--- src/rtl/core_pkg.sv ---
// Shared core definitions: NOP encoding and the fetch-unit state type.
package core_pkg;

    // addi x0,x0,0 with the implicit 2'b11 low bits stripped
    localparam logic [31:2] NOP_INSTR = 30'h0000_0004;

    typedef enum logic [1:0] {
        BOOT,
        FETCH,
        EXEC
    } ifu_state_t;

endpackage

--- src/rtl/ifu_if.sv ---
// Instruction memory request/ack bus between the fetch unit and imem.
interface ifu_if #(
    parameter int unsigned XLEN = 32
) ();
    logic            imem_req;
    logic [XLEN-1:0] imem_addr;
    logic            imem_ack;
    logic [31:0]     imem_rdata;

    modport master (
        output imem_req,
        output imem_addr,
        input  imem_ack,
        input  imem_rdata
    );

    modport slave (
        input  imem_req,
        input  imem_addr,
        output imem_ack,
        output imem_rdata
    );
endinterface

--- src/rtl/ifu.sv ---
// Instruction fetch unit: owns the PC, fetches over req/ack, presents
// instr/curr_pc/inc_pc to execute and inserts NOP bubbles on memory waits.
module ifu
    import core_pkg::*;
#(
    parameter int unsigned     XLEN         = 32,
    parameter logic [XLEN-1:0] RESET_VECTOR = '0
) (
    input  logic            clk,
    input  logic            rst_n,
    input  logic            stall,
    input  logic            je,
    input  logic [XLEN-1:0] ja,
    output logic [31:2]     instr,
    output logic [XLEN-1:0] curr_pc,
    output logic [XLEN-1:0] inc_pc,
    ifu_if.master           imem
);

    ifu_state_t      state_q, state_d;
    logic [XLEN-1:0] pc_q, pc_d;
    logic [31:2]     instr_q, instr_d;
    logic [XLEN-1:0] curr_pc_q, curr_pc_d;
    logic [XLEN-1:0] inc_pc_q, inc_pc_d;

    logic [XLEN-1:0] tgt;
    logic            redirect;
    logic            req;
    logic [XLEN-1:0] addr;
    logic [XLEN-1:0] addr_inc;

    // Low bits of the target and fetched word are architecturally ignored
    logic unused_bits;
    assign unused_bits = ^{ja[1:0], imem.imem_rdata[1:0]};

    // Request/address decode; depends combinationally on stall/je from execute
    always_comb begin
        tgt      = {ja[XLEN-1:2], 2'b00};
        redirect = (state_q == EXEC) && !stall && je;
        req      = (state_q == FETCH) || ((state_q == EXEC) && !stall);
        addr     = redirect ? tgt : pc_q;
        addr_inc = addr + XLEN'(4);
    end

    assign imem.imem_req  = req;
    assign imem.imem_addr = addr;

    // Next-state: in FETCH, addr equals pc_q and curr_pc/inc_pc already
    // reflect it, so FETCH and an unstalled EXEC share one update path.
    always_comb begin
        state_d   = state_q;
        pc_d      = pc_q;
        instr_d   = instr_q;
        curr_pc_d = curr_pc_q;
        inc_pc_d  = inc_pc_q;
        unique case (state_q)
            BOOT: begin
                state_d = FETCH;
            end
            FETCH, EXEC: begin
                if (req) begin
                    curr_pc_d = addr;
                    inc_pc_d  = addr_inc;
                    if (imem.imem_ack) begin
                        instr_d = imem.imem_rdata[31:2];
                        pc_d    = addr_inc;
                        state_d = EXEC;
                    end else begin
                        instr_d = NOP_INSTR;
                        pc_d    = addr;
                        state_d = FETCH;
                    end
                end
            end
            default: begin
                state_d = BOOT;
            end
        endcase
    end

    // State and output registers
    always_ff @(posedge clk or negedge rst_n) begin
        if (!rst_n) begin
            state_q   <= BOOT;
            pc_q      <= RESET_VECTOR;
            instr_q   <= NOP_INSTR;
            curr_pc_q <= RESET_VECTOR;
            inc_pc_q  <= RESET_VECTOR + XLEN'(4);
        end else begin
            state_q   <= state_d;
            pc_q      <= pc_d;
            instr_q   <= instr_d;
            curr_pc_q <= curr_pc_d;
            inc_pc_q  <= inc_pc_d;
        end
    end

    assign instr   = instr_q;
    assign curr_pc = curr_pc_q;
    assign inc_pc  = inc_pc_q;

endmodule

--- src/flat_wrapper.sv ---
// flat-port wrapper written by rule: the top's interface ports become plain ports
module ifu_flat import core_pkg::*;
#(
    parameter int unsigned     XLEN         = 32,
    parameter logic [XLEN-1:0] RESET_VECTOR = '0
)
  (clk, rst_n, stall, je, ja, instr, curr_pc, inc_pc, imem_imem_req, imem_imem_addr, imem_imem_ack, imem_imem_rdata);
  ifu_if #(.XLEN(XLEN)) imem_i ();
  input  logic clk;
  input  logic rst_n;
  input  logic stall;
  input  logic je;
  input  logic [XLEN-1:0] ja;
  output logic [31:2] instr;
  output logic [XLEN-1:0] curr_pc;
  output logic [XLEN-1:0] inc_pc;
  output wire logic [$bits(imem_i.imem_req)-1:0] imem_imem_req;
  output wire logic [$bits(imem_i.imem_addr)-1:0] imem_imem_addr;
  input wire logic [$bits(imem_i.imem_ack)-1:0] imem_imem_ack;
  input wire logic [$bits(imem_i.imem_rdata)-1:0] imem_imem_rdata;
  assign imem_imem_req = imem_i.imem_req;
  assign imem_imem_addr = imem_i.imem_addr;
  assign imem_i.imem_ack = imem_imem_ack;
  assign imem_i.imem_rdata = imem_imem_rdata;
  ifu #(.XLEN(XLEN), .RESET_VECTOR(RESET_VECTOR)) u_core (.clk(clk), .rst_n(rst_n), .stall(stall), .je(je), .ja(ja), .instr(instr), .curr_pc(curr_pc), .inc_pc(inc_pc), .imem(imem_i));
endmodule
--- config.mk ---
export PLATFORM = asap7
export DESIGN_NAME = ifu_flat
export DESIGN_NICKNAME = d
export VERILOG_FILES = /design/src/rtl/core_pkg.sv /design/src/rtl/ifu_if.sv /design/src/rtl/ifu.sv /design/src/flat_wrapper.sv
export SDC_FILE = /design/constraint.sdc
export NUM_CORES = 1
export LEC_CHECK = 0
export ABC_AREA = 1
export BUFFER_PORTS_ARGS = -buffer_cell BUFx2_ASAP7_75t_R
export CORE_MARGIN = 1
export CORE_UTILIZATION = 51
export CORNER = BC
export DETAILED_ROUTE_END_ITERATION = 12
export GPL_TIMING_DRIVEN = 0
export PLACE_DENSITY_LB_ADDON = 0.12
export SKIP_CTS_REPAIR_TIMING = 1
export SLEW_MARGIN = 20
export SYNTH_ARGS = -nofsm -noshare
export SYNTH_HDL_FRONTEND = slang
export SYNTH_SLANG_ARGS = --single-unit
--- constraint.sdc ---
# times in ps, capacitances in fF
create_clock -name clk -period 280 [get_ports clk]
set_clock_uncertainty 5 [all_clocks]
set_input_delay 14 -clock clk [delete_from_list [all_inputs] [get_ports clk]]
set_output_delay 14 -clock clk [all_outputs]
set_load 0.5 [all_outputs]
==> results of run 1 <==
==> power groups by stage <==
stage / Sequential (W) / Combinational, W / Clock [W]
2_1_floorplan: 0.00134 / 0.00225 / 0
3_3_place_gp: 0.00136 / 0.00290 / 0
3_5_place_dp: 0.00136 / 0.00292 / 0
4_1_cts: 0.00135 / 0.00293 / 0.000745
5_1_grt: 0.00137 / 0.00346 / 0.000769
6_report: 0.00135 / 0.00332 / 0.000743
==> registers in the layout, indices dropped and copies added (netlist names) <==
signal	cells
u_core.pc_q	30
u_core.inc_pc	32
u_core.curr_pc	30
u_core.state_q	2
u_core.instr	30
==> stage by stage <==
step | area [um2] | hold WS [ps] | setup TNS [ps]
floorplan | 125.6 | -16.79 | 0
global placement | 142.8 | 22.53 | -603.4
detailed placement | 143.4 | 21.08 | -648.6
CTS | 149.3 | -47.93 | -788.5
global route | 170.6 | -0.4618 | -654.2
finish | 170.6 | -0.3587 | -344.3
==> kinds of logic (layout without fill, tap and decap cells) <==
kind of cell,Yosys count,in the layout,synth area share [%]
AND/OR/NAND/NOR,318,318,26.94
AO/OA/AOI/OAI,248,248,22.37
buffers and inverters,217,674,10.07
XOR/XNOR,11,11,1.468
flip-flops,124,124,39.11
other,1,124,0.03639
==> cell type report <==
class / instances / share of cell area, %
multi-input cells: 577 / 37.18
flip-flops and latches: 124 / 27.56
repair buffers: 426 / 19.34
inverters: 161 / 4.189
plain buffers: 55 / 3.197
tie cells: 124 / 3.180
clock buffers: 18 / 2.077
well taps: 112 / 1.915
clock inverters: 14 / 1.368
==> layout by cell type (no fill, tap or decap), types with 8 or more instances in the layout <==
| cell type | synthesis | layout |
|---|---|---|
| BUFx2 | 43 | 410 |
| INVx1 | 157 | 154 |
| DFFASRHQNx1 | 124 | 124 |
| TIEHIx1 | 1 | 124 |
| NAND2x1 | 137 | 111 |
| AO21x1 | 95 | 95 |
| NOR2x1 | 97 | 89 |
| OAI21x1 | 62 | 62 |
| BUFx3 | 3 | 46 |
| NAND3x1 | 45 | 42 |
| NAND2x2 | 12 | 38 |
| AOI21x1 | 36 | 36 |
| AO22x1 | 30 | 30 |
| NOR2x2 | 10 | 18 |
| BUFx6f | 5 | 16 |
| BUFx10 | 0 | 16 |
| OA21x2 | 12 | 12 |
| XOR2x2 | 11 | 11 |
| AND2x2 | 10 | 10 |
| AOI22x1 | 8 | 8 |
==> routing by layer <==
metal / global-route usage (%) / part of all wire [%] / wire (um) / vias up
M7: 0 / 0 / 0 / -
M6: 0 / 0 / 0 / 0
M5: 2.792 / 3.0 / 98 / 0
M4: 3.269 / 12 / 387 / 129
M3: 22.11 / 49 / 1585 / 772
M2: 28.72 / 36 / 1184 / 5629
M1: - / - / - / 3895
==> final timing paths <==
kind,slack [ps],from,cells after the start,endpoint
worst max-delay path,-15,u_core.state_q[1],14,u_core.inc_pc[27]
worst min register to register,35,u_core.pc_q[2],1,u_core.pc_q[2]
worst min-delay path,-0.4,ja[9],5,u_core.curr_pc[9]
worst max register to register,-15,u_core.state_q[1],14,u_core.inc_pc[27]
max in group asynchronous,201,rst_n,5,u_core.inc_pc[2]
min in group asynchronous,3,rst_n,5,u_core.inc_pc[27]
==> critical path, cell delays in order (launching register included) <==
cell and delay, ps:
DFFASRHQNx1 55, NOR2x2 19, NAND2x2 13, BUFx6f 19, BUFx6f 19, NAND2x1 14
NAND2x2 17, NOR2x1 13, NAND2x1 18, BUFx3 17, NOR2x1 8, NAND2x1 12
OR2x2 19, NAND2x1 9, AOI21x1 10
==> impl_metrics.yaml, run 1 <==
status:
  run_status: "finished with violations"
  violations: "hold timing, setup timing"
floorplan:
  die_w_um: 17.35
  start_util_pct: 52.01
  num_rows: 56
  ios: 196
  core_um2: 231.1
  die-area_um2: 301.0
  fp.dieH_um: 17.35
synth:
  synth-seq-cells: 124
  synth_area_leaders: "DFFASRHQNx1 39%, NAND2x1 10%, NOR2x1 7.1%"
  synth_cell_types: 27
  synthArstFlopShare_pct: 100.0
  synth.top_cells.by_count: "157 x INVx1, 137 x NAND2x1, 124 x DFFASRHQNx1"
  synth_top_area_share_pct: 39.11
  ys_seq_area_share_pct: 39.11
  yosysMostFrequentCell: "INVx1"
  synth_cells: 919
  yosysWarnings: 1
  yosysTopAreaCell: "DFFASRHQNx1"
  avgSynthCellArea_um2: 0.1308
  synth_ff_type: "DFFASRHQNx1"
  synthesis.area_um2: 120.2
drt:
  wl_per_cell_um: 2.020
  via_per_inst: 6.471
  postRouteAntennaNets: 0
  num_vias: 10430
  drt_iter0_markers: 134
  routed_wl_um: 3255
  post-route-drc-count: 0
  drtPass1Iterations: 4
placed_design:
  io_buffers: 191
  dp_hpwl_um: 2286
  gp_congestion: 0.6011
  dp_cells: 1347
  pre_cts_ws_ps: -25.64
clocking:
  cts_tree: "done"
  clk_latency_ps: 64
  cts_buffer_depth: 2
  cts_sinks: 124
  cts_buffers: 17
  cts.clk_slew.worst_paths_ps: 13
  cts_root_buffer: "BUFx4"
  htreeDepth: 4
grt:
  overflow: 0
  grt_pass1_vias: 8194
  grt_max_degree: 48
  track_usage_pct: 11.55
  grt_pass1_wl_um: 4375
sta:
  max_slew.worst_pin.slew_ps: 115.6
  slew_headroom_pct: 63.87
  hold_ws_ps: -0.3587
  fmax_mhz: 3388
  period_needed_ps: 295.2
  setup_viol: 43
  fin_crit_sh_pct: 105.4
  hold_violations: 1
  rsz0062_at_grt: "true"
  drv_slew: 0
  worst_slack_ps: -15.16
cells_and_area:
  syn_to_final_growth_pct: 41.91
  multi_input_area_um2: 63.41
  final_util_pct: 73.81
  fillers: 1200
  finalNonFillerCells: 1611
  regArea_um2: 47.01
  drive_gt1_share_pct: 41.36
  n_antenna_cell: 0
  nNetsFinal: 1555
critical_path:
  worst-setup-path-type: "reg -> reg"
  path_max_fanout: 10
  cp-end-kind: "flop"
  worst_ep_required_time_ps: 323
  worstSetupStartpointType: "flop"
  cp.arrival_ps: 338
pwr:
  swShare_pct: 44.30
  p_per_area_nw_per_um2: 31730
  p_total_w: 0.005412
  seqPwrFrac_pct: 25.0
  switchingPower_w: 0.002398
  p_int_w: 0.003015
  irDropWorstVdd_uv: 11870
  p_leak_nw: 89.44
  p_comb_share_pct: 61.3
  clkPwrFrac_pct: 13.7
flow_run:
  cap_violations: 0
hold_path:
  hold_class: "in -> reg"
(Power assumes the default switching activity.)
==> run 2, diff against run 1 <==
--- a/config.mk
+++ b/config.mk
@@ -8,7 +8,7 @@
 export ABC_AREA = 1
 export BUFFER_PORTS_ARGS = -buffer_cell BUFx2_ASAP7_75t_R
 export CORE_MARGIN = 1
-export CORE_UTILIZATION = 51
+export CORE_UTILIZATION = 60
 export CORNER = BC
 export DETAILED_ROUTE_END_ITERATION = 12
 export GPL_TIMING_DRIVEN = 0
==> constraint.sdc (replaced) <==
# times in ps, capacitances in fF
create_clock -name clk -period 340 [get_ports clk]
set_clock_uncertainty 5 [all_clocks]
set_input_delay 17 -clock clk [delete_from_list [all_inputs] [get_ports clk]]
set_output_delay 17 -clock clk [all_outputs]
set_load 0.5 [all_outputs]
==> impl_metrics.yaml, run 2 (synthesis results as in run 1) <==
status:
  run_status: "finished with violations"
  violations: "hold timing"
critical_path:
  max_stage_delay_ps: 53
  worst-setup-path-type: "reg -> reg"
  worst_ep_required_time_ps: 382
  cp_common_cell: "NAND2x1"
  cp.arrival_ps: 357
  path_cells: "INVx2 -> NOR2x2 -> NAND2x2 -> BUFx6f -> BUFx12f -> NAND2x1 -> NAND2x1 -> NOR2x1 -> NAND2x1 -> NOR2x2 -> NAND2x2 -> INVx1 -> NAND2x1 -> AOI21x1 -> OAI21x1"
  cp-startpoint: "u_core.state_q[0]"
  crit_path_top_delay_cell: "DFFASRHQNx1"
  r2r_setup_slack_ps: 25
  path_max_fanout: 10
  critPathTopFamily: "simple AND/OR/NAND/NOR gates"
  worstSetupStartpointType: "flop"
  endpoint: "u_core.pc_q[19]"
  cp-end-kind: "flop"
  cp.depth: 15
  crit_buf_inv: 4
  r2r_cells: 15
  reg2reg_from: "u_core.state_q[0]"
  reg2reg_to: "u_core.pc_q[19]"
sta:
  rsz0062_at_grt: "false"
  slew_headroom_pct: 61.82
  setup_viol: 0
  period_needed_ps: 315.0
  worst_slack_ps: 24.99
  fin_crit_sh_pct: 92.65
  drv_slew: 0
  hold_ws_ps: -0.5632
  hold_violations: 2
  fin_tns_setup_ps: 0
  max_slew.worst_pin.slew_ps: 122.2
  fmax_mhz: 3174
grt:
  track_usage_pct: 13.40
  overflow: 0
  gr-usage-m4_pct: 4.378
  grt_max_degree: 35
  grt_busiest_layer: "M2"
  grt_pass1_wl_um: 4449
  grtUsagem2_pct: 30.92
  grt_pass1_vias: 8624
  grt_use_m3_pct: 26.78
cells_and_area:
  multi_input_area_um2: 61.03
  regArea_um2: 47.01
  fillers: 908
  n_antenna_cell: 0
  largest_reg_flops: 32
  layout_commonest_cell: "BUFx2"
  drive_gt1_share_pct: 35.96
  nNetsFinal: 1491
  syn_to_final_growth_pct: 33.85
  postLayoutCellArea_um2: 160.9
  final_cell_mix: "401 x BUFx2, 157 x INVx1, 137 x NAND2x1"
clocking:
  clk_latency_ps: 64
  cts_tree: "done"
  cts_buffers: 17
  cts_root_buffer: "BUFx4"
  cts.clk_slew.worst_paths_ps: 14
  cts_sinks: 124
  htreeDepth: 4
  cts_buffer_depth: 2
placed_design:
  pre_cts_ws_ps: 34.63
  gp_congestion: 0.5952
  placed_area_um2: 143.5
  io_buffers: 191
  dp_hpwl_um: 2273
hold_path:
  min_from: "ja[14]"
  hold_class: "in -> reg"
drt:
  wl_per_cell_um: 2.242
  drtPass1Iterations: 6
  num_vias: 10510
  drt_iter0_markers: 241
  routed_wl_um: 3450
  post-route-drc-count: 0
  via_per_inst: 6.829
  postRouteAntennaNets: 0
floorplan:
  core_um2: 197.9
  start_util_pct: 60.74
  fp.dieH_um: 16.15
  die-area_um2: 260.9
  num_rows: 52
  die_w_um: 16.15
  ios: 196
flow_run:
  cap_violations: 0
pwr:
  p_per_area_nw_per_um2: 26750
  irDropWorstVdd_uv: 9146
  p_leak_nw: 78.74
run 2: cell types whose count changed in the layout (fill, tap and decap cells not counted), sizes merged:
cell	previous run	this run
BUF	499	436
CKINVDC	4	1
INV	171	173
run 2: worst min-delay path by stage:
stage                     cells after the start                  to
after detailed placement                      1    u_core.instr[17]
after global placement                        2    u_core.instr[17]
final                                         5  u_core.curr_pc[14]
after global routing                          5  u_core.curr_pc[14]
after CTS                                     1    u_core.instr[17]
after floorplan                               0    u_core.inc_pc[2]
run 2: area by class of cell:
type                            count  area share [%]
Buffer                             56           3.109
Sequential cell                   124           29.22
Timing Repair Buffer              361           16.83
Tie cell                          124           3.372
Clock inverter                     13          0.9426
Multi-Input combinational cell    577           37.94
Tap cell                          104           1.885
Clock buffer                       19           2.284
Inverter                          161           4.414
run 2: routing by layer:
layer  wire, um  vias to the layer above
M7            0                        -
M6            2                        0
M5          137                        4
M4          505                      152
M3         1757                     1031
M2         1046                     5554
M1            -                     3769
run 2: report_power, final:
part / total, W / switching, W / leakage (nW) / internal [W]
combinational: 0.00258 / 0.00147 / 59.9 / 0.00110
clock: 0.000606 / 0.000277 / 4.51 / 0.000330
sequential: 0.00112 / 0.000179 / 14.3 / 0.000942
total: 0.00430 / 0.00193 / 78.7 / 0.00237
run 2: tightest hold or removal path, stage by stage:
cell	delay [ps]
BUFx2	10
BUFx2	12
INVx1	9
OAI21x1	13
AO21x1	18
run 2: through the flow:
step / total power [W] / util [%] / hold slack (ps) / instances
after global placement: 0.003498 / 72.02 / 25.47 / 1337
after floorplan: 0.002957 / - / -13.79 / 1042
after global routing: 0.004430 / 81.29 / 0.01710 / 1539
final: 0.004303 / 81.29 / -0.5632 / 1539
after detailed placement: 0.003526 / 72.52 / 21.89 / 1340
after CTS: 0.004129 / 75.14 / -44.04 / 1372
==> run 3, diff against run 2 <==
--- a/config.mk
+++ b/config.mk
@@ -6,11 +6,11 @@
 export NUM_CORES = 1
 export LEC_CHECK = 0
 export ABC_AREA = 1
-export BUFFER_PORTS_ARGS = -buffer_cell BUFx2_ASAP7_75t_R
 export CORE_MARGIN = 1
 export CORE_UTILIZATION = 60
 export CORNER = BC
 export DETAILED_ROUTE_END_ITERATION = 12
+export DONT_BUFFER_PORTS = 1
 export GPL_TIMING_DRIVEN = 0
 export PLACE_DENSITY_LB_ADDON = 0.12
 export SKIP_CTS_REPAIR_TIMING = 1
==> impl_metrics.yaml, run 3 (synthesis results as in run 1) <==
grt:
  grt_pass1_vias: 7709
  track_usage_pct: 12.98
  grt_pass1_wl_um: 4240
  grt_max_degree: 125
  overflow: 0
floorplan:
  core_um2: 197.9
  fp.dieH_um: 16.15
  ios: 196
  die-area_um2: 260.9
  num_rows: 52
  die_w_um: 16.15
  start_util_pct: 60.74
critical_path:
  worst-setup-path-type: "reg -> reg"
  r2r_setup_slack_ps: 24
  crit_buf_inv: 4
  crit_path_top_delay_cell: "DFFASRHQNx1"
  path_max_fanout: 10
  critPathTopFamily: "simple AND/OR/NAND/NOR gates"
  worstSetupStartpointType: "flop"
  path_cells: "INVx2 -> NOR2x2 -> BUFx2 -> BUFx3 -> NAND3x1 -> BUFx2 -> NAND2x1 -> NAND2x1 -> NOR2x1 -> NAND2x1 -> NOR2x1 -> NAND2x1 -> AOI21x1 -> OAI21x1"
  worst_ep_required_time_ps: 381
  cp_common_cell: "NAND2x1"
  reg2reg_to: "u_core.pc_q[30]"
  reg2reg_from: "u_core.state_q[0]"
  cp-end-kind: "flop"
  r2r_cells: 14
  max_stage_delay_ps: 52
  cp-startpoint: "u_core.state_q[0]"
  cp.arrival_ps: 357
sta:
  hold_ws_ps: -23.96
  rsz0062_at_grt: "false"
  drv_slew: 0
  fin_crit_sh_pct: 92.96
  fmax_mhz: 3164
  max_slew.worst_pin.slew_ps: 227.7
  fin_tns_setup_ps: 0
  period_needed_ps: 316.1
  hold_violations: 9
  setup_viol: 0
  slew_headroom_pct: 28.83
cells_and_area:
  finalNonFillerCells: 1416
  nNetsFinal: 1368
  layout_commonest_cell: "BUFx2"
  fillers: 908
  final_cell_mix: "280 x BUFx2, 157 x INVx1, 137 x NAND2x1"
  drive_gt1_share_pct: 29.95
  largest_reg_flops: 32
  syn_to_final_growth_pct: 27.30
  n_antenna_cell: 0
drt:
  drtPass1Iterations: 6
  postRouteAntennaNets: 0
  post-route-drc-count: 0
  routed-wl-m3_um: 1702
  routed_wl_um: 3403
  num_vias: 10040
  via_per_inst: 7.092
  drt-m2-wl_um: 1014
  drt_iter0_markers: 257
  m4_length_um: 539
  wl_per_cell_um: 2.403
hold_path:
  min_to: "u_core.instr[4]"
  hold_class: "in -> reg"
  holdPathStages: 3
  min_from: "imem_imem_rdata[4]"
status:
  run_status: "finished with violations"
  violations: "hold timing"
clocking:
  cts_tree: "done"
  cts_buffers: 17
  htreeDepth: 4
  cts_root_buffer: "BUFx4"
  clk_latency_ps: 66
  cts.clk_slew.worst_paths_ps: 13
  cts_buffer_depth: 2
  cts_sinks: 124
pwr:
  p_per_area_nw_per_um2: 27100
  p_leak_nw: 73.29
  irDropWorstVdd_uv: 10510
placed_design:
  dp_cells: 1146
  gp_congestion: 0.5972
  dp_hpwl_um: 2134
  io_buffers: 0
flow_run:
  cap_violations: 0
## run 3: cell type report
type / count / area (um2) / area share, %
Buffer: 56 / 5.001 / 3.269
Clock inverter: 15 / 3.572 / 2.335
Clock buffer: 17 / 3.368 / 2.201
Timing Repair Buffer: 238 / 17.45 / 11.41
Multi-Input combinational cell: 577 / 61.03 / 39.89
Tap cell: 104 / 3.033 / 1.982
Inverter: 161 / 7.100 / 4.641
Tie cell: 124 / 5.424 / 3.545
Sequential cell: 124 / 47.01 / 30.73
## run 3: through the flow
step           power (W)  util (%)  worst slack [ps]  instance area (um2)  hold slack [ps]
2_1_floorplan   0.002957         -             60.30                125.6           -13.79
3_3_place_gp    0.003205     64.99             36.16                128.6            1.007
3_5_place_dp    0.003226     64.99             35.16                128.6           -1.459
4_1_cts         0.003846     68.49             30.46                135.5           -70.68
5_1_grt         0.004270     77.31             10.56                153.0           -26.24
6_report        0.004146     77.31             23.95                153.0           -23.96
## run 3: worst max-delay path by stage
stage                       to  cells past startpoint
2_1_floorplan  u_core.pc_q[21]                     14
3_3_place_gp   u_core.pc_q[19]                     15
3_5_place_dp   u_core.pc_q[19]                     15
4_1_cts        u_core.pc_q[21]                     14
5_1_grt        u_core.pc_q[30]                     14
6_report       u_core.pc_q[30]                     14
## run 3: worst register-to-register path, stage delays in order, from the launching register on
cell,delay (ps)
DFFASRHQNx1,52
INVx2,12
NOR2x2,16
BUFx2,37
BUFx3,34
NAND3x1,19
BUFx2,16
NAND2x1,15
NAND2x1,13
NOR2x1,9
NAND2x1,12
NOR2x1,16
NAND2x1,20
AOI21x1,13
OAI21x1,11
## run 3: per-layer routing
layer  GRT usage, %  share of wire [%]
M2            30.50                 30
M4            4.437                 16
M3            24.97                 50
M5            4.096                4.3
M6                0                  0
M7                0                  0
## run 3: report_power, final
group / total, W / switching, W / internal, W
registers: 0.00112 / 0.000178 / 0.000942
clock network: 0.000623 / 0.000304 / 0.000319
logic: 0.00240 / 0.00143 / 0.000968
total: 0.00415 / 0.00192 / 0.00223
